--- config.mk ---
export PLATFORM = ihp-sg13g2
export DESIGN_NAME = param_fir
export DESIGN_NICKNAME = d
export VERILOG_FILES = /design/src/rtl/param_fir.sv
export SDC_FILE = /design/constraint.sdc
export NUM_CORES = 1
export LEC_CHECK = 0
export BUFFER_PORTS_ARGS = -buffer_cell sg13g2_buf_2
export CAP_MARGIN = 20
export CORE_MARGIN = 20
export CORE_UTILIZATION = 50
export CTS_BUF_LIST = sg13g2_buf_4 sg13g2_buf_8 sg13g2_buf_16
export DETAILED_ROUTE_END_ITERATION = 8
export PLACE_DENSITY_LB_ADDON = 0.3
export SKIP_LAST_GASP = 1
export SYNTH_ARGS = -nofsm -noshare
export SYNTH_HDL_FRONTEND = slang
export SYNTH_SLANG_ARGS = --single-unit
--- constraint.sdc ---
create_clock -name clk -period 2 [get_ports clk]
set_input_delay 0.2 -clock clk [delete_from_list [all_inputs] [get_ports clk]]
set_output_delay 0.2 -clock clk [all_outputs]
set_load 0.01 [all_outputs]
--- src/rtl/param_fir.sv ---
`default_nettype none
// ============================================================================
// Module      : param_fir
// Description : Parameterised unsigned FIR filter with a three-register
//               pipeline (delay line / products / rounded-saturated sum),
//               fill tracking, synchronous flush and asynchronous reset.
// Revision    : 1.0 - initial release
// ============================================================================
module param_fir #(
    parameter int                        DATA_W = 8,
    parameter int                        NTAPS  = 5,
    parameter int                        COEF_W = 8,
    parameter logic [NTAPS*COEF_W-1:0]   COEFS  = {8'd1, 8'd2, 8'd3, 8'd2, 8'd1},
    parameter int                        SHIFT  = 3
) (
    input  logic              clk,
    input  logic              rst_n,
    input  logic              clear,
    input  logic              in_valid,
    input  logic [DATA_W-1:0] in_data,
    output logic              out_valid,
    output logic [DATA_W-1:0] out_data
);

    localparam int c_PROD_W = DATA_W + COEF_W;
    localparam int c_ACC_W  = c_PROD_W + $clog2(NTAPS);
    // One extra bit so the rounding constant can never wrap the sum.
    localparam int c_RND_W  = c_ACC_W + 1;
    localparam int c_CNT_W  = $clog2(NTAPS + 1);

    logic [DATA_W-1:0]   r_x [NTAPS];
    logic [c_PROD_W-1:0] r_p [NTAPS];
    logic [c_CNT_W-1:0]  r_cnt;
    logic                r_v1;
    logic                r_v2;

    logic                w_accept;
    logic                w_fills;
    logic [c_ACC_W-1:0]  w_sum;
    logic [c_RND_W-1:0]  w_rnd;
    logic [c_RND_W-1:0]  w_shr;
    logic [DATA_W-1:0]   w_sat;

    // clear takes priority, so a sample presented with clear is dropped.
    assign w_accept = in_valid & ~clear;
    // The accepted sample completes the window when NTAPS-1 are already held.
    assign w_fills  = (r_cnt >= c_CNT_W'(NTAPS - 1));

    // S1: delay line, fill counter and first-stage valid.
    always_ff @(posedge clk or negedge rst_n) begin
        if (!rst_n) begin
            for (int k = 0; k < NTAPS; k++) r_x[k] <= '0;
            r_cnt <= '0;
            r_v1  <= 1'b0;
        end else if (clear) begin
            for (int k = 0; k < NTAPS; k++) r_x[k] <= '0;
            r_cnt <= '0;
            r_v1  <= 1'b0;
        end else begin
            r_v1 <= w_accept & w_fills;
            if (w_accept) begin
                r_x[0] <= in_data;
                for (int k = 1; k < NTAPS; k++) r_x[k] <= r_x[k-1];
                if (r_cnt != c_CNT_W'(NTAPS)) r_cnt <= r_cnt + 1'b1;
            end
        end
    end

    // S2: per-tap products; they track the delay line, the valid bit qualifies them.
    always_ff @(posedge clk or negedge rst_n) begin
        if (!rst_n) begin
            for (int k = 0; k < NTAPS; k++) r_p[k] <= '0;
            r_v2 <= 1'b0;
        end else begin
            for (int k = 0; k < NTAPS; k++) begin
                r_p[k] <= c_PROD_W'(r_x[k]) * c_PROD_W'(COEFS[k*COEF_W +: COEF_W]);
            end
            r_v2 <= clear ? 1'b0 : r_v1;
        end
    end

    // Adder tree over all products, wide enough to never overflow.
    always_comb begin
        w_sum = '0;
        for (int k = 0; k < NTAPS; k++) begin
            w_sum = w_sum + c_ACC_W'(r_p[k]);
        end
    end

    generate
        if (SHIFT > 0) begin : g_round
            assign w_rnd = c_RND_W'(w_sum) + (c_RND_W'(1) << (SHIFT - 1));
        end else begin : g_no_round
            assign w_rnd = c_RND_W'(w_sum);
        end
    endgenerate

    assign w_shr = w_rnd >> SHIFT;
    assign w_sat = (|w_shr[c_RND_W-1:DATA_W]) ? {DATA_W{1'b1}} : w_shr[DATA_W-1:0];

    // S3: output register; data only moves on a valid result so it holds otherwise.
    always_ff @(posedge clk or negedge rst_n) begin
        if (!rst_n) begin
            out_valid <= 1'b0;
            out_data  <= '0;
        end else if (clear) begin
            out_valid <= 1'b0;
        end else begin
            out_valid <= r_v2;
            if (r_v2) out_data <= w_sat;
        end
    end

endmodule
`default_nettype wire

# Word-level counts from Yosys, hierarchy flattened
# Index checks and enable logic that the tools add are counted.
dict set report totals {
  ff_bits 96
  in_bits 12
  output_inout_bits 9
  word_cells 41
}
dict set report op_classes {
  addsub 6
  n_mul 1
  magnitude_cmp 1
  n_eq_ne 1
  n_mux 9
  n_bitwise 3
  reduce_logical 5
}
# operator n
set op_table {}
lappend op_table {{$mux W40} 2}
lappend op_table {{$add A13 B3 Y14 const B} 1}
lappend op_table {{$add A12 B8 Y13} 1}
lappend op_table {{$add A11 B9 Y12} 1}
lappend op_table {{$add A10 B10 Y11} 1}
lappend op_table {{$add A8 B9 Y10} 1}
lappend op_table {{$mul A8 B2 Y10 const B} 1}
lappend op_table {{$mux W3} 3}
lappend op_table {{$reduce_or A9 Y1} 1}
lappend op_table {{$mux W8} 1}
lappend op_table {{$reduce_and A2 Y1} 2}
lappend op_table {{$reduce_bool A2 Y1} 2}
lappend op_table {{$add A3 B1 Y3 const B} 1}
lappend op_table {{$ge A3 B3 Y1 const B} 1}
lappend op_table {{$mux W1} 3}
lappend op_table {{$ne A3 B3 Y1 const B} 1}
lappend op_table {{$and A1 B1 Y1} 2}
lappend op_table {{$not A1 Y1} 1}

# Logic depth before layout (Yosys ltp)
# Gate-level depths: netlist (run 1).
dict set report logic_depth {
  ltp_word 7
  mapped_depth 16
  depth_no_buf 14
}

# Least setup slack after synthesis (run 1)
# Ideal clock, no wire load.
dict set report synth_path {
  path_kind {reg-to-reg}
  startpoint {register r_p[2] (netlist name)}
  endpoint {register out_data[4]}
  setup_time_ps 127
  t_arrival_ps 1972
  required_time_ps 1873
  setup_slack_ps -99
  stages_incl_launch_ff 16
  n_path_buf 1
  synth_period_minus_slack_ps 2099
  cell_sequence {dfrbpq_1 -> xor2_1 -> xnor2_1 -> a21o_2 -> and4_1 -> o21ai_1 -> o21ai_1 -> a221oi_1 -> or3_1 -> buf_4 -> a21oi_1 -> o21ai_1 -> o21ai_1 -> a21oi_2 -> nand4_1 -> nand4_1}
}
dict set report synth_between {
  elab_chain_len 4
}
# item line_no
set synth_rtl {}
lappend synth_rtl {{start: declaration} 32} ;# logic [c_PROD_W-1:0] r_p [NTAPS];
lappend synth_rtl {{start signal: indexed assignment} 76} ;# r_p[k] <= c_PROD_W'(r_x[k]) * c_PROD_W'(COEFS[k*COEF_W +: COEF_W]);
lappend synth_rtl {{$add A12 B8 Y13 *} 86} ;# w_sum = w_sum + c_ACC_W'(r_p[k]);
lappend synth_rtl {{$add A13 B3 Y14 *} 92} ;# assign w_rnd = c_RND_W'(w_sum) + (c_RND_W'(1) << (SHIFT - 1));
lappend synth_rtl {{$reduce_or A9 Y1} 99} ;# assign w_sat = (|w_shr[c_RND_W-1:DATA_W]) ? {DATA_W{1'b1}} : w_shr[DATA_W-1:0];
lappend synth_rtl {{$mux W8 *} 99}
lappend synth_rtl {{end signal: assignment} 110} ;# if (r_v2) out_data <= w_sat;
lappend synth_rtl {{end: declaration} 22} ;# output logic [DATA_W-1:0] out_data
# Every way passes the cells marked *; elsewhere a longest branch is shown, timed or not.
# A chain may end at the register's enable or synchronous reset.

# Worst setup path in the final report (run 1)
dict set report layout_path {
  startpoint {register r_p[2] (netlist name)}
  endpoint {register out_data[6]}
}
# The elaborated chain is that of the path after synthesis.

==> flow_metrics.py, run 1 <==
metrics = {
    "floorplan": {
        "tapcell.inserted": 0,
        "die_w_um": 173,
        "rows": 34,
        "dieHeight_um": 173,
        "top_level_ports": 21,
        "fp.dieArea_mm2": 0.0299,
        "initial_utilization": 0.519,
        "fp.coreArea_mm2": 0.0170,
    },
    "clock_network": {
        "depth_of_the_cts_h_tree": 4,
        "cts_tree": "done",
        "root_buffer": "sg13g2_buf_4",
        "clock_buffer_depth": 2,
        "tritoncts.num_buffers": 17,
        "cts_sinks": 96,
        "worst_skew_pair.late_latency_ns": 0.45,
        "clk_pin_slew_ns": 0.04,
    },
    "timing": {
        "max-slew-margin-rel": 0.871,
        "final_critical_path_setup_slack_ns": -0.359,
        "fanout_violations": 1,
        "fmax_mhz": 424,
        "grt_setup_unrepaired": "true",
        "final_critical_period_ns": 2.36,
        "final.period_utilization": 1.18,
        "timing_max_transition_violations_final": 0,
        "fin_skew_ns": 0.00343,
        "final_setup_violation_count": 8,
        "max_slew.worst_pin.slew_ns": 0.325,
        "timing_hold_violations_final": 0,
    },
    "grt": {
        "grt_first_pass_wirelength_um": 22000,
        "overall_global_routing_usage": 0.0610,
        "grt.overflow.total": 0,
        "first_global_vias": 3865,
        "grt_antenna_before_repair": 0,
        "pin_count_of_the_biggest_net_entering_global_routing": 17,
    },
    "layout": {
        "fin_cells": 660,
        "antenna-diode-count": 0,
        "nets_finish": 660,
        "post_route_cells_drive_above_1_share": 0.103,
        "fin_util": 0.620,
        "filler_cell_count": 868,
        "synthToLayoutAreaGrowth_pct": 19.4,
    },
    "worst_setup_path": {
        "path_max_fanout": 3,
        "regToRegSetupSlack_ns": -0.36,
        "timing.critical_path.required_ns": 2.34,
        "critPathMaxStageDelay_ns": 0.19,
        "critical_path_buf_inv_count": 2,
        "worst-setup-path-type": "register to register",
        "timing.critical_path.from_type": "register",
        "worst_r2r_startpoint": "r_p[2]",
        "critical_path.most_common_cell": "sg13g2_o21ai_1",
        "critical_path.endpoint_type": "register",
        "crit_chain": "xor2_1 > buf_1 > a22oi_1 > o21ai_1 > nand3_1 > a21oi_1 > a221oi_1 > a221oi_1 > or3_1 > a22oi_1 > o21ai_1 > o21ai_1 > a21oi_2 > buf_1 > mux2_2 > a21oi_2",
        "worst_r2r_path_cells": 16,
        "reg2reg_to": "out_data[6]",
        "cp_top_family": "compound AO/OA/AOI/OAI gates",
        "cp_slowest_cell": "sg13g2_dfrbpq_2",
        "timing.critical_path.arrival_ns": 2.69,
    },
    "synthesis": {
        "synth_seq_cells": 96,
        "synth_warnings": 1,
        "ys_dominant_reg_cell": "sg13g2_dfrbpq_1",
        "synth_seq_area_share": 0.532,
        "synth_top_cells_by_area": "sg13g2_dfrbpq_1, sg13g2_a21oi_1, sg13g2_xnor2_1",
        "postSynthCellCount": 534,
        "yosys.area.top_type_share": 0.532,
        "synthDominantAreaCellType": "sg13g2_dfrbpq_1",
        "synth.avg_cell_area_um2": 16.5,
        "synth_nets": 546,
        "synth_area_mm2": 0.00883,
        "ys_types": 34,
    },
    "pwr": {
        "post-layout-total-power_mw": 4.69,
        "cellPowerDensity_mw_per_mm2": 445,
        "peakVddDrop_mv": 6.05,
        "static_leakage_nw": 472,
    },
    "routing": {
        "drt-vias-per-instance": 5.81,
        "ant_nets": 0,
        "drcViolationCount": 0,
        "route.detailed.wl_per_inst_um": 20.1,
        "detailedRoute.firstPassIterationCount": 4,
        "routed_wirelength_um": 13200,
        "dr_total_vias": 3835,
        "initialDrtViolationCount": 215,
    },
    "place": {
        "io_buffers": 20,
        "placedCellCount": 598,
        "place_hpwl_um": 9900,
        "gpl.final_weighted_congestion": 0.481,
    },
    "flow_run": {
        "cap_viol_max_count": 0,
    },
    "hold_path": {
        "timing.hold.worst_endpoint": "r_p[1]",
        "min_path_type": "register to register",
        "hold_start": "r_x[1]",
        "timing.hold.worst_path_depth": 0,
    },
    "run_status": {
        "outcome": "complete, but fails checks",
        "failed_checks": "max-fanout violations, negative setup slack",
    },
}
cells in the mapped netlist, types with 7 or more instances:
cell type        number
sg13g2_o21ai_1       29
sg13g2_nand2_1       76
sg13g2_inv_1         20
sg13g2_a21oi_1       70
sg13g2_a21o_1         7
sg13g2_nand3_1       13
sg13g2_nor2_1        35
sg13g2_buf_1         22
sg13g2_xnor2_1       42
sg13g2_nor3_1         7
sg13g2_or2_1          8
sg13g2_nand2b_1      51
sg13g2_xor2_1        10
sg13g2_dfrbpq_1      96
logic make-up (layout without fill, tap and decap cells):
logic type,Yosys count,in the layout,share of synthesized area
flip-flops,96,96,0.532
AND/OR/NAND/NOR,219,219,0.211
multiplexers,3,3,0.00637
AO/OA/AOI/OAI,119,119,0.131
XOR/XNOR,52,52,0.0854
buffers and inverters,45,171,0.0341
area by class of cell:
| cell class | instances | area [um^2] | area share |
|---|---|---|---|
| Multi-Input combinational cell | 393 | 3880 | 0.368 |
| Timing Repair Buffer | 120 | 1030 | 0.0979 |
| Clock inverter | 14 | 76.2 | 0.00722 |
| Clock buffer | 17 | 740 | 0.0702 |
| Sequential cell | 96 | 4710 | 0.446 |
| Inverter | 20 | 111 | 0.0105 |
placed cells by master, fill, tap and decap left out, types with 5 or more instances in the layout:
cell,Yosys,layout
sg13g2_dfrbpq_1,96,92
sg13g2_buf_1,22,82
sg13g2_nand2_1,76,71
sg13g2_a21oi_1,70,66
sg13g2_nand2b_1,51,51
sg13g2_xnor2_1,42,42
sg13g2_nor2_1,35,34
sg13g2_inv_1,20,33
sg13g2_o21ai_1,29,29
sg13g2_buf_2,2,25
sg13g2_buf_16,0,16
sg13g2_nand3_1,13,13
sg13g2_dlygate4sd3_1,0,12
sg13g2_xor2_1,10,10
sg13g2_or2_1,8,8
sg13g2_a21o_1,7,7
sg13g2_a21oi_2,3,7
sg13g2_and2_1,6,6
sg13g2_a22oi_1,6,6
sg13g2_nor3_1,7,6
sg13g2_and3_1,5,5
sg13g2_nand2_2,0,5
layer usage:
metal,vias to the layer above,wire (um),part of all wire,track usage
Metal4,0,324,0.024,0.000449
Metal2,1674,7520,0.57,0.160
Metal5,-,0,0,0
Metal1,2096,-,-,-
Metal3,65,5390,0.41,0.0916
what timing repair did:
action                                  CTS  global route
setup buffers                            14             7
gates resized for setup                   2            13
pin swaps                                 2            14
hold buffers                             12             0
endpoints found under the setup margin    8             8
endpoints found under the hold margin    12             0
registers in the layout (all words and copies together) (netlist names):
signal	flops
r_v1	1
r_cnt	3
out_data	8
out_valid	1
r_p	42
r_v2	1
r_x	40
metrics by stage:
stage | hold WS (ns) | setup TNS (ns) | worst slack [ns] | area (um^2)
after global routing | 0.213 | -3.84 | -0.517 | 10600
after detailed placement | 0.200 | -1.34 | -0.216 | 9340
final | 0.209 | -2.48 | -0.359 | 10600
after CTS | 0.211 | -1.04 | -0.177 | 10500
after floorplan | 0.193 | -0.218 | -0.0456 | 8850
after global placement | 0.199 | -0.636 | -0.0925 | 9340
worst max path at each step:
stage | startpoint | cells after the start | endpoint
4_1_cts | r_p[2] | 15 | out_data[4]
5_1_grt | r_p[2] | 17 | out_data[3]
3_5_place_dp | r_p[17] | 16 | out_data[7]
6_report | r_p[2] | 16 | out_data[6]
3_3_place_gp | r_p[17] | 16 | out_data[7]
2_1_floorplan | r_p[2] | 15 | out_data[4]
worst register-to-register path, stage by stage (launching register included):
cell	delay [ns]
sg13g2_dfrbpq_2	0.19
sg13g2_xor2_1	0.17
sg13g2_buf_1	0.12
sg13g2_a22oi_1	0.10
sg13g2_o21ai_1	0.14
sg13g2_nand3_1	0.17
sg13g2_a21oi_1	0.13
sg13g2_a221oi_1	0.13
sg13g2_a221oi_1	0.14
sg13g2_or3_1	0.15
sg13g2_a22oi_1	0.08
sg13g2_o21ai_1	0.17
sg13g2_o21ai_1	0.14
sg13g2_a21oi_2	0.09
sg13g2_buf_1	0.09
sg13g2_mux2_2	0.18
sg13g2_a21oi_2	0.05
where the power goes:
| group | total, mW | switching, mW | internal (mW) |
|---|---|---|---|
| sequential | 2.67 | 0.0227 | 2.64 |
| combinational | 0.215 | 0.115 | 0.100 |
| clock | 1.81 | 0.568 | 1.24 |
(Power assumes the default switching activity.)
==> inputs of run 2 (changes only) <==
--- a/config.mk
+++ b/config.mk
@@ -5,6 +5,7 @@
 export SDC_FILE = /design/constraint.sdc
 export NUM_CORES = 1
 export LEC_CHECK = 0
+export ABC_AREA = 1
 export BUFFER_PORTS_ARGS = -buffer_cell sg13g2_buf_2
 export CAP_MARGIN = 20
 export CORE_MARGIN = 20
==> flow_metrics.py, run 2 <==
metrics = {
    "timing": {
        "fanout_violations": 1,
        "final_critical_path_setup_slack_ns": -0.135,
        "hold_ws_ns": 0.207,
        "final.period_utilization": 1.07,
        "fmax_mhz": 468,
        "timing_hold_violations_final": 0,
        "timing_max_transition_violations_final": 0,
        "max_slew.worst_pin.slew_ns": 0.330,
        "fin_skew_ns": 0.0101,
        "final_setup_violation_count": 8,
        "grt_setup_unrepaired": "true",
        "max-slew-margin-rel": 0.868,
        "final_critical_period_ns": 2.14,
    },
    "worst_setup_path": {
        "critical_path.most_common_cell": "sg13g2_nand2_2",
        "worst-setup-path-type": "register to register",
        "path_max_fanout": 5,
        "cp_slowest_cell": "sg13g2_dfrbpq_1",
        "timing.critical_path.required_ns": 2.34,
        "critPathMaxStageDelay_ns": 0.22,
        "timing.critical_path.from_type": "register",
        "crit_chain": "inv_1 > o21ai_1 > nand2_1 > nand2_1 > xnor2_1 > nand2_1 > nand3_1 > nand2_1 > a21oi_1 > nand2_1 > nand2_2 > nand2_2 > nand2_2 > nand2_2 > nand2_2 > nand2_2 > nand3_1 > nand3_1 > buf_2 > nand2_2 > nand4_1 > buf_2 > a21oi_2",
        "timing.critical_path.arrival_ns": 2.47,
        "critical_path.endpoint_type": "register",
    },
    "grt": {
        "gr-usage-metal2": 0.163,
        "grt.overflow.total": 0,
        "grt_busiest_layer": "Metal2",
        "first_global_vias": 3254,
        "overall_global_routing_usage": 0.0597,
        "grt_antenna_before_repair": 0,
        "grt_use_metal4": 0,
        "grt_first_pass_wirelength_um": 19500,
        "pin_count_of_the_biggest_net_entering_global_routing": 17,
        "grt.metal3_usage": 0.0851,
    },
    "place": {
        "place_hpwl_um": 8400,
        "io_buffers": 20,
        "gpl.final_weighted_congestion": 0.477,
        "dpl_worst_slack_ns": -0.113,
        "placement.cell_area_mm2": 0.00863,
    },
    "routing": {
        "dr_total_vias": 3376,
        "drt-vias-per-instance": 5.63,
        "drcViolationCount": 0,
        "routed_wirelength_um": 11900,
        "ant_nets": 0,
        "route.detailed.wl_per_inst_um": 19.9,
        "initialDrtViolationCount": 151,
        "detailedRoute.firstPassIterationCount": 4,
    },
    "pwr": {
        "power_report.internal_total_mw": 3.96,
        "power.share.switching": 0.145,
        "power.share.sequential": 0.577,
        "switchingPower_mw": 0.674,
        "p_comb_frac": 0.043,
        "clockPowerShare": 0.380,
        "static_leakage_nw": 458,
        "cellPowerDensity_mw_per_mm2": 477,
        "peakVddDrop_mv": 8.93,
    },
    "layout": {
        "synthToLayoutAreaGrowth_pct": 17.7,
        "largest_register_ff_count": 42,
        "most_common_cell_after_layout_fill_and_taps_aside": "sg13g2_nand2_1",
        "filler_cell_count": 790,
        "register_name_with_the_most_flops": "r_p",
        "postLayoutCellArea_mm2": 0.00974,
        "post_route_cells_drive_above_1_share": 0.108,
        "biggestRegsByFlops": "r_p: 42 flops, r_x: 40 flops, out_data: 8 flops",
        "nets_finish": 614,
        "antenna-diode-count": 0,
        "most-common-layout-cells": "sg13g2_nand2_1, sg13g2_dfrbpq_1, sg13g2_inv_1",
    },
    "floorplan": {
        "initial_utilization": 0.518,
        "fp.coreArea_mm2": 0.0160,
        "dieHeight_um": 169,
        "die_w_um": 169,
        "fp.dieArea_mm2": 0.0284,
        "rows": 33,
        "top_level_ports": 21,
        "tapcell.inserted": 0,
    },
    "clock_network": {
        "root_buffer": "sg13g2_buf_4",
        "clk_pin_slew_ns": 0.04,
        "depth_of_the_cts_h_tree": 4,
        "cts_tree": "done",
        "clock_buffer_depth": 2,
        "worst_skew_pair.late_latency_ns": 0.46,
        "cts_sinks": 96,
        "tritoncts.num_buffers": 17,
    },
    "synthesis": {
        "synth_seq_cells": 96,
        "ys_types": 22,
        "synth_top_cells_by_area": "sg13g2_dfrbpq_1, sg13g2_nand2_1, sg13g2_xnor2_1",
        "synthDominantAreaCellType": "sg13g2_dfrbpq_1",
        "synth_area_mm2": 0.00827,
        "synth_warnings": 1,
        "synth.avg_cell_area_um2": 16.3,
        "yosys.area.top_type_share": 0.568,
        "postSynthCellCount": 509,
        "ys_dominant_reg_cell": "sg13g2_dfrbpq_1",
        "synth_seq_area_share": 0.568,
        "post-synth-top-count-cell": "sg13g2_nand2_1",
        "synth_nets": 521,
        "post_synth_most_frequent_cells": "sg13g2_nand2_1, sg13g2_dfrbpq_1, sg13g2_inv_1",
    },
    "run_status": {
        "failed_checks": "max-fanout violations, negative setup slack",
        "outcome": "complete, but fails checks",
    },
    "hold_path": {
        "min_path_type": "register to register",
    },
    "flow_run": {
        "cap_viol_max_count": 0,
    },
}
run 2: changes by cell type after synthesis, sizes merged, moves of 6 or more:
cell / delta
a21oi: -40
nand2b: -43
nand2: +36
nor2: -9
a22oi: -6
nor3: -8
nor2b: +12
o21ai: +23
buf: -13
inv: +56
or2: -6
a21o: -7
run 2: routing by layer:
metal   vias up  wire length [um]
Metal4        0               238
Metal1     1850                 -
Metal5        -                 0
Metal2     1472              6980
Metal3       54              4710
run 2: repair_timing:
item	CTS	global route
hold buffers	11	0
setup buffers	12	8
endpoints found under the setup margin	8	8
resized for setup	8	4
endpoints found under the hold margin	12	0
pin swaps	9	11
run 2: critical path, delay by kind of cell, from the launching register on:
kind	cells	cell delay, ns
buffers and inverters	3	0.32
AOI/OAI and AO/OA	3	0.28
DFF	1	0.22
and+or+nand+nor	16	1.09
xor gates and xnor gates	1	0.10
run 2: kinds of logic after synthesis:
logic type | count (synthesis) | synth area share
flip-flops | 96 | 0.568
buffers and inverters | 88 | 0.0614
AND/OR/NAND/NOR | 185 | 0.177
AO/OA/AOI/OAI | 86 | 0.0980
XOR/XNOR | 54 | 0.0947
run 2: power by group through the flow:
stage | clock, mW | combinational (mW) | sequential, mW
final | 1.76 | 0.199 | 2.68
after CTS | 1.79 | 0.194 | 2.68
after global placement | 0 | 0.169 | 2.71
after floorplan | 0 | 0.107 | 2.70
after detailed placement | 0 | 0.174 | 2.71
after global routing | 1.86 | 0.220 | 2.68
run 2: metrics by stage:
stage               TNS [ns]  utilization  cells  total power, mW
CTS                   -0.464        0.604    592             4.66
floorplan                  0            -    509             2.81
global placement           0        0.540    552             2.87
global route           -2.38        0.609    600             4.76
finish                -0.871        0.609    600             4.64
detailed placement    -0.758        0.540    552             2.88
run 2: cell type report:
cell class,instances,area [um^2],area share
Clock buffer,17,740,0.0760
Inverter,76,414,0.0425
Multi-Input combinational cell,325,3100,0.319
Sequential cell,96,4710,0.483
Timing Repair Buffer,86,773,0.0794
run 2: path summary, 6_finish.rpt:
path	start	to	slack [ns]	depth (start not counted)
hold / removal	r_x[0]	r_p[0]	0.21	0
setup reg to reg	r_p[33]	out_data[1]	-0.14	23
setup / recovery	r_p[33]	out_data[1]	-0.14	23
hold reg to reg	r_x[0]	r_p[0]	0.21	0
min in group asynchronous	rst_n	r_x[15]	0.34	2
max in group asynchronous	rst_n	out_data[1]	1.01	5
==> inputs of run 3 (changes only) <==
--- a/config.mk
+++ b/config.mk
@@ -8,6 +8,7 @@
 export ABC_AREA = 1
 export BUFFER_PORTS_ARGS = -buffer_cell sg13g2_buf_2
 export CAP_MARGIN = 20
+export CORE_ASPECT_RATIO = 0.8
 export CORE_MARGIN = 20
 export CORE_UTILIZATION = 50
 export CTS_BUF_LIST = sg13g2_buf_4 sg13g2_buf_8 sg13g2_buf_16
==> flow_metrics.py, run 3 (synthesized netlist as in run 2, its figures left out) <==
metrics = {
    "timing": {
        "timing_hold_violations_final": 0,
        "fin_skew_ns": 0.00543,
        "timing_max_transition_violations_final": 0,
        "fanout_violations": 1,
        "final_critical_period_ns": 2.13,
        "final.period_utilization": 1.07,
        "final_setup_violation_count": 8,
        "final_critical_path_setup_slack_ns": -0.135,
        "grt_setup_unrepaired": "true",
        "max_slew.worst_pin.slew_ns": 0.290,
        "max-slew-margin-rel": 0.885,
        "fmax_mhz": 468,
    },
    "grt": {
        "grt_antenna_before_repair": 0,
        "pin_count_of_the_biggest_net_entering_global_routing": 17,
        "grt_first_pass_wirelength_um": 20300,
        "first_global_vias": 3358,
        "grt.overflow.total": 0,
        "overall_global_routing_usage": 0.0613,
    },
    "layout": {
        "largest_register_ff_count": 42,
        "biggestRegsByFlops": "r_p: 42 flops, r_x: 40 flops, out_data: 8 flops",
        "postLayoutCellArea_mm2": 0.00974,
        "antenna-diode-count": 0,
        "post_route_cells_drive_above_1_share": 0.148,
        "filler_cell_count": 757,
        "fin_cells": 603,
        "most-common-layout-cells": "sg13g2_nand2_1, sg13g2_dfrbpq_1, sg13g2_inv_1",
        "area_occupied_by_multi_input_gates_mm2": 0.00317,
        "register_name_with_the_most_flops": "r_p",
        "nets_finish": 617,
        "most_common_cell_after_layout_fill_and_taps_aside": "sg13g2_nand2_1",
        "synthToLayoutAreaGrowth_pct": 17.7,
        "combined_flip_flop_and_latch_cell_area_mm2": 0.00472,
    },
    "place": {
        "placedCellCount": 554,
        "placement.cell_area_mm2": 0.00864,
        "io_buffers": 20,
        "gpl.final_weighted_congestion": 0.475,
        "place_hpwl_um": 8930,
    },
    "worst_setup_path": {
        "path_max_fanout": 4,
        "timing.critical_path.arrival_ns": 2.31,
        "worst_r2r_startpoint": "r_p[1]",
        "critical_path.endpoint_type": "register",
        "timing.critical_path.required_ns": 2.18,
        "worst-setup-path-type": "register to register",
        "crit_start": "r_p[1]",
        "timing.critical_path.from_type": "register",
    },
    "clock_network": {
        "cts.hold.buffers_added": 0,
        "tritoncts.num_buffers": 17,
        "worst_skew_pair.late_latency_ns": 0.29,
        "root_buffer": "sg13g2_buf_8",
        "cts_sinks": 96,
        "cts_tree": "done",
        "clock_buffer_depth": 2,
        "clk_pin_slew_ns": 0.03,
        "depth_of_the_cts_h_tree": 4,
    },
    "routing": {
        "initialDrtViolationCount": 131,
        "detailedRoute.firstPassIterationCount": 4,
        "wl_metal4_um": 189,
        "dr_total_vias": 3401,
        "wl_metal3_um": 5410,
        "ant_nets": 0,
        "routed_wirelength_um": 12600,
        "drt-vias-per-instance": 5.64,
        "drcViolationCount": 0,
        "wire_length_the_detailed_router_placed_on_metal2_um": 6950,
        "route.detailed.wl_per_inst_um": 20.8,
    },
    "hold_path": {
        "hold_start": "clear",
        "min_path_type": "primary input to register",
    },
    "floorplan": {
        "fp.dieArea_mm2": 0.0285,
        "tapcell.inserted": 0,
        "top_level_ports": 21,
        "fp.coreArea_mm2": 0.0157,
        "dieHeight_um": 155,
        "die_w_um": 184,
        "initial_utilization": 0.526,
        "rows": 29,
    },
    "pwr": {
        "static_leakage_nw": 442,
        "peakVddDrop_mv": 5.37,
        "cellPowerDensity_mw_per_mm2": 474,
    },
    "flow_run": {
        "cap_viol_max_count": 0,
    },
    "run_status": {
        "failed_checks": "max-fanout violations, negative setup slack",
        "outcome": "complete, but fails checks",
    },
}
run 3: cell types whose count changed in the layout (fill, tap and decap cells not counted), moves of 4 or more:
| cell | previous run | this run |
|---|---|---|
| sg13g2_dfrbpq_2 | 2 | 7 |
| sg13g2_buf_2 | 23 | 27 |
| sg13g2_dlygate4sd3_1 | 11 | 0 |
| sg13g2_a21oi_2 | 9 | 14 |
| sg13g2_nand2_1 | 101 | 93 |
| sg13g2_buf_1 | 51 | 62 |
| sg13g2_a21oi_1 | 24 | 19 |
| sg13g2_nand2_2 | 11 | 19 |
| sg13g2_dfrbpq_1 | 94 | 89 |
run 3: through the flow:
step                utilization  hold WS (ns)  power [mW]  setup TNS, ns  setup slack (ns)
global placement          0.549         0.198        2.88              0            0.0325
global route              0.619        0.0330        4.73          -2.31            -0.328
CTS                       0.606        0.0297        4.64         -0.548           -0.0736
finish                    0.619        0.0455        4.62         -0.959            -0.135
detailed placement        0.549         0.198        2.88         -0.682            -0.107
floorplan                     -         0.193        2.81              0            0.0757
run 3: cell type report:
| type | count | share of cell area |
|---|---|---|
| inverters | 76 | 0.0427 |
| multi-input cells | 325 | 0.325 |
| repair buffers | 89 | 0.0713 |
| clock buffers | 17 | 0.0769 |
| flip-flops and latches | 96 | 0.484 |
run 3: layer usage:
metal   share of wire  up-vias  GRT usage
Metal1              -     1848          -
Metal5         0.0017        -          0
Metal3           0.43       48     0.0967
Metal4          0.015        2          0
Metal2           0.55     1503      0.156
run 3: worst max-delay path, cell delays in order, from the launching register on:
cell,delay (ns)
sg13g2_dfrbpq_2,0.21
sg13g2_nor2_1,0.05
sg13g2_o21ai_1,0.16
sg13g2_nand2_2,0.10
sg13g2_nand2_2,0.05
sg13g2_xnor2_1,0.10
sg13g2_nand2_1,0.10
sg13g2_nand3_1,0.07
sg13g2_buf_1,0.08
sg13g2_nand2_2,0.05
sg13g2_or2_2,0.13
sg13g2_nand2_1,0.06
sg13g2_nand2_2,0.06
sg13g2_nand2_2,0.04
sg13g2_nand2_2,0.05
sg13g2_nand2_2,0.04
sg13g2_nand2_2,0.05
sg13g2_nand3_1,0.05
sg13g2_nand3_1,0.16
sg13g2_nand2_2,0.08
sg13g2_buf_1,0.09
sg13g2_nand3_1,0.07
sg13g2_nor2b_1,0.08
sg13g2_nor2_2,0.04
sg13g2_nor2b_1,0.04
run 3: what timing repair did:
item / 4_1_cts / 5_1_grt
pin swaps: 9 / 19
gates resized for setup: 3 / 32
gates cloned: 0 / 0
setup endpoints to repair: 8 / 8
setup buffers: 20 / 12
run 3: path summary, 6_finish.rpt:
check | slack [ns] | to | cells after the start
max in group asynchronous | 1.27 | r_p[19] | 3
min in group asynchronous | 0.18 | r_p[0] | 1
setup / recovery | -0.13 | out_data[5] | 24
hold reg to reg | 0.21 | r_p[4] | 0
setup reg to reg | -0.13 | out_data[5] | 24
hold / removal | 0.05 | r_v2 | 2
run 3: power by group:
| part | switching [mW] | internal, mW |
|---|---|---|
| clock network | 0.547 | 1.20 |
| registers | 0.0227 | 2.66 |
| logic | 0.115 | 0.0776 |
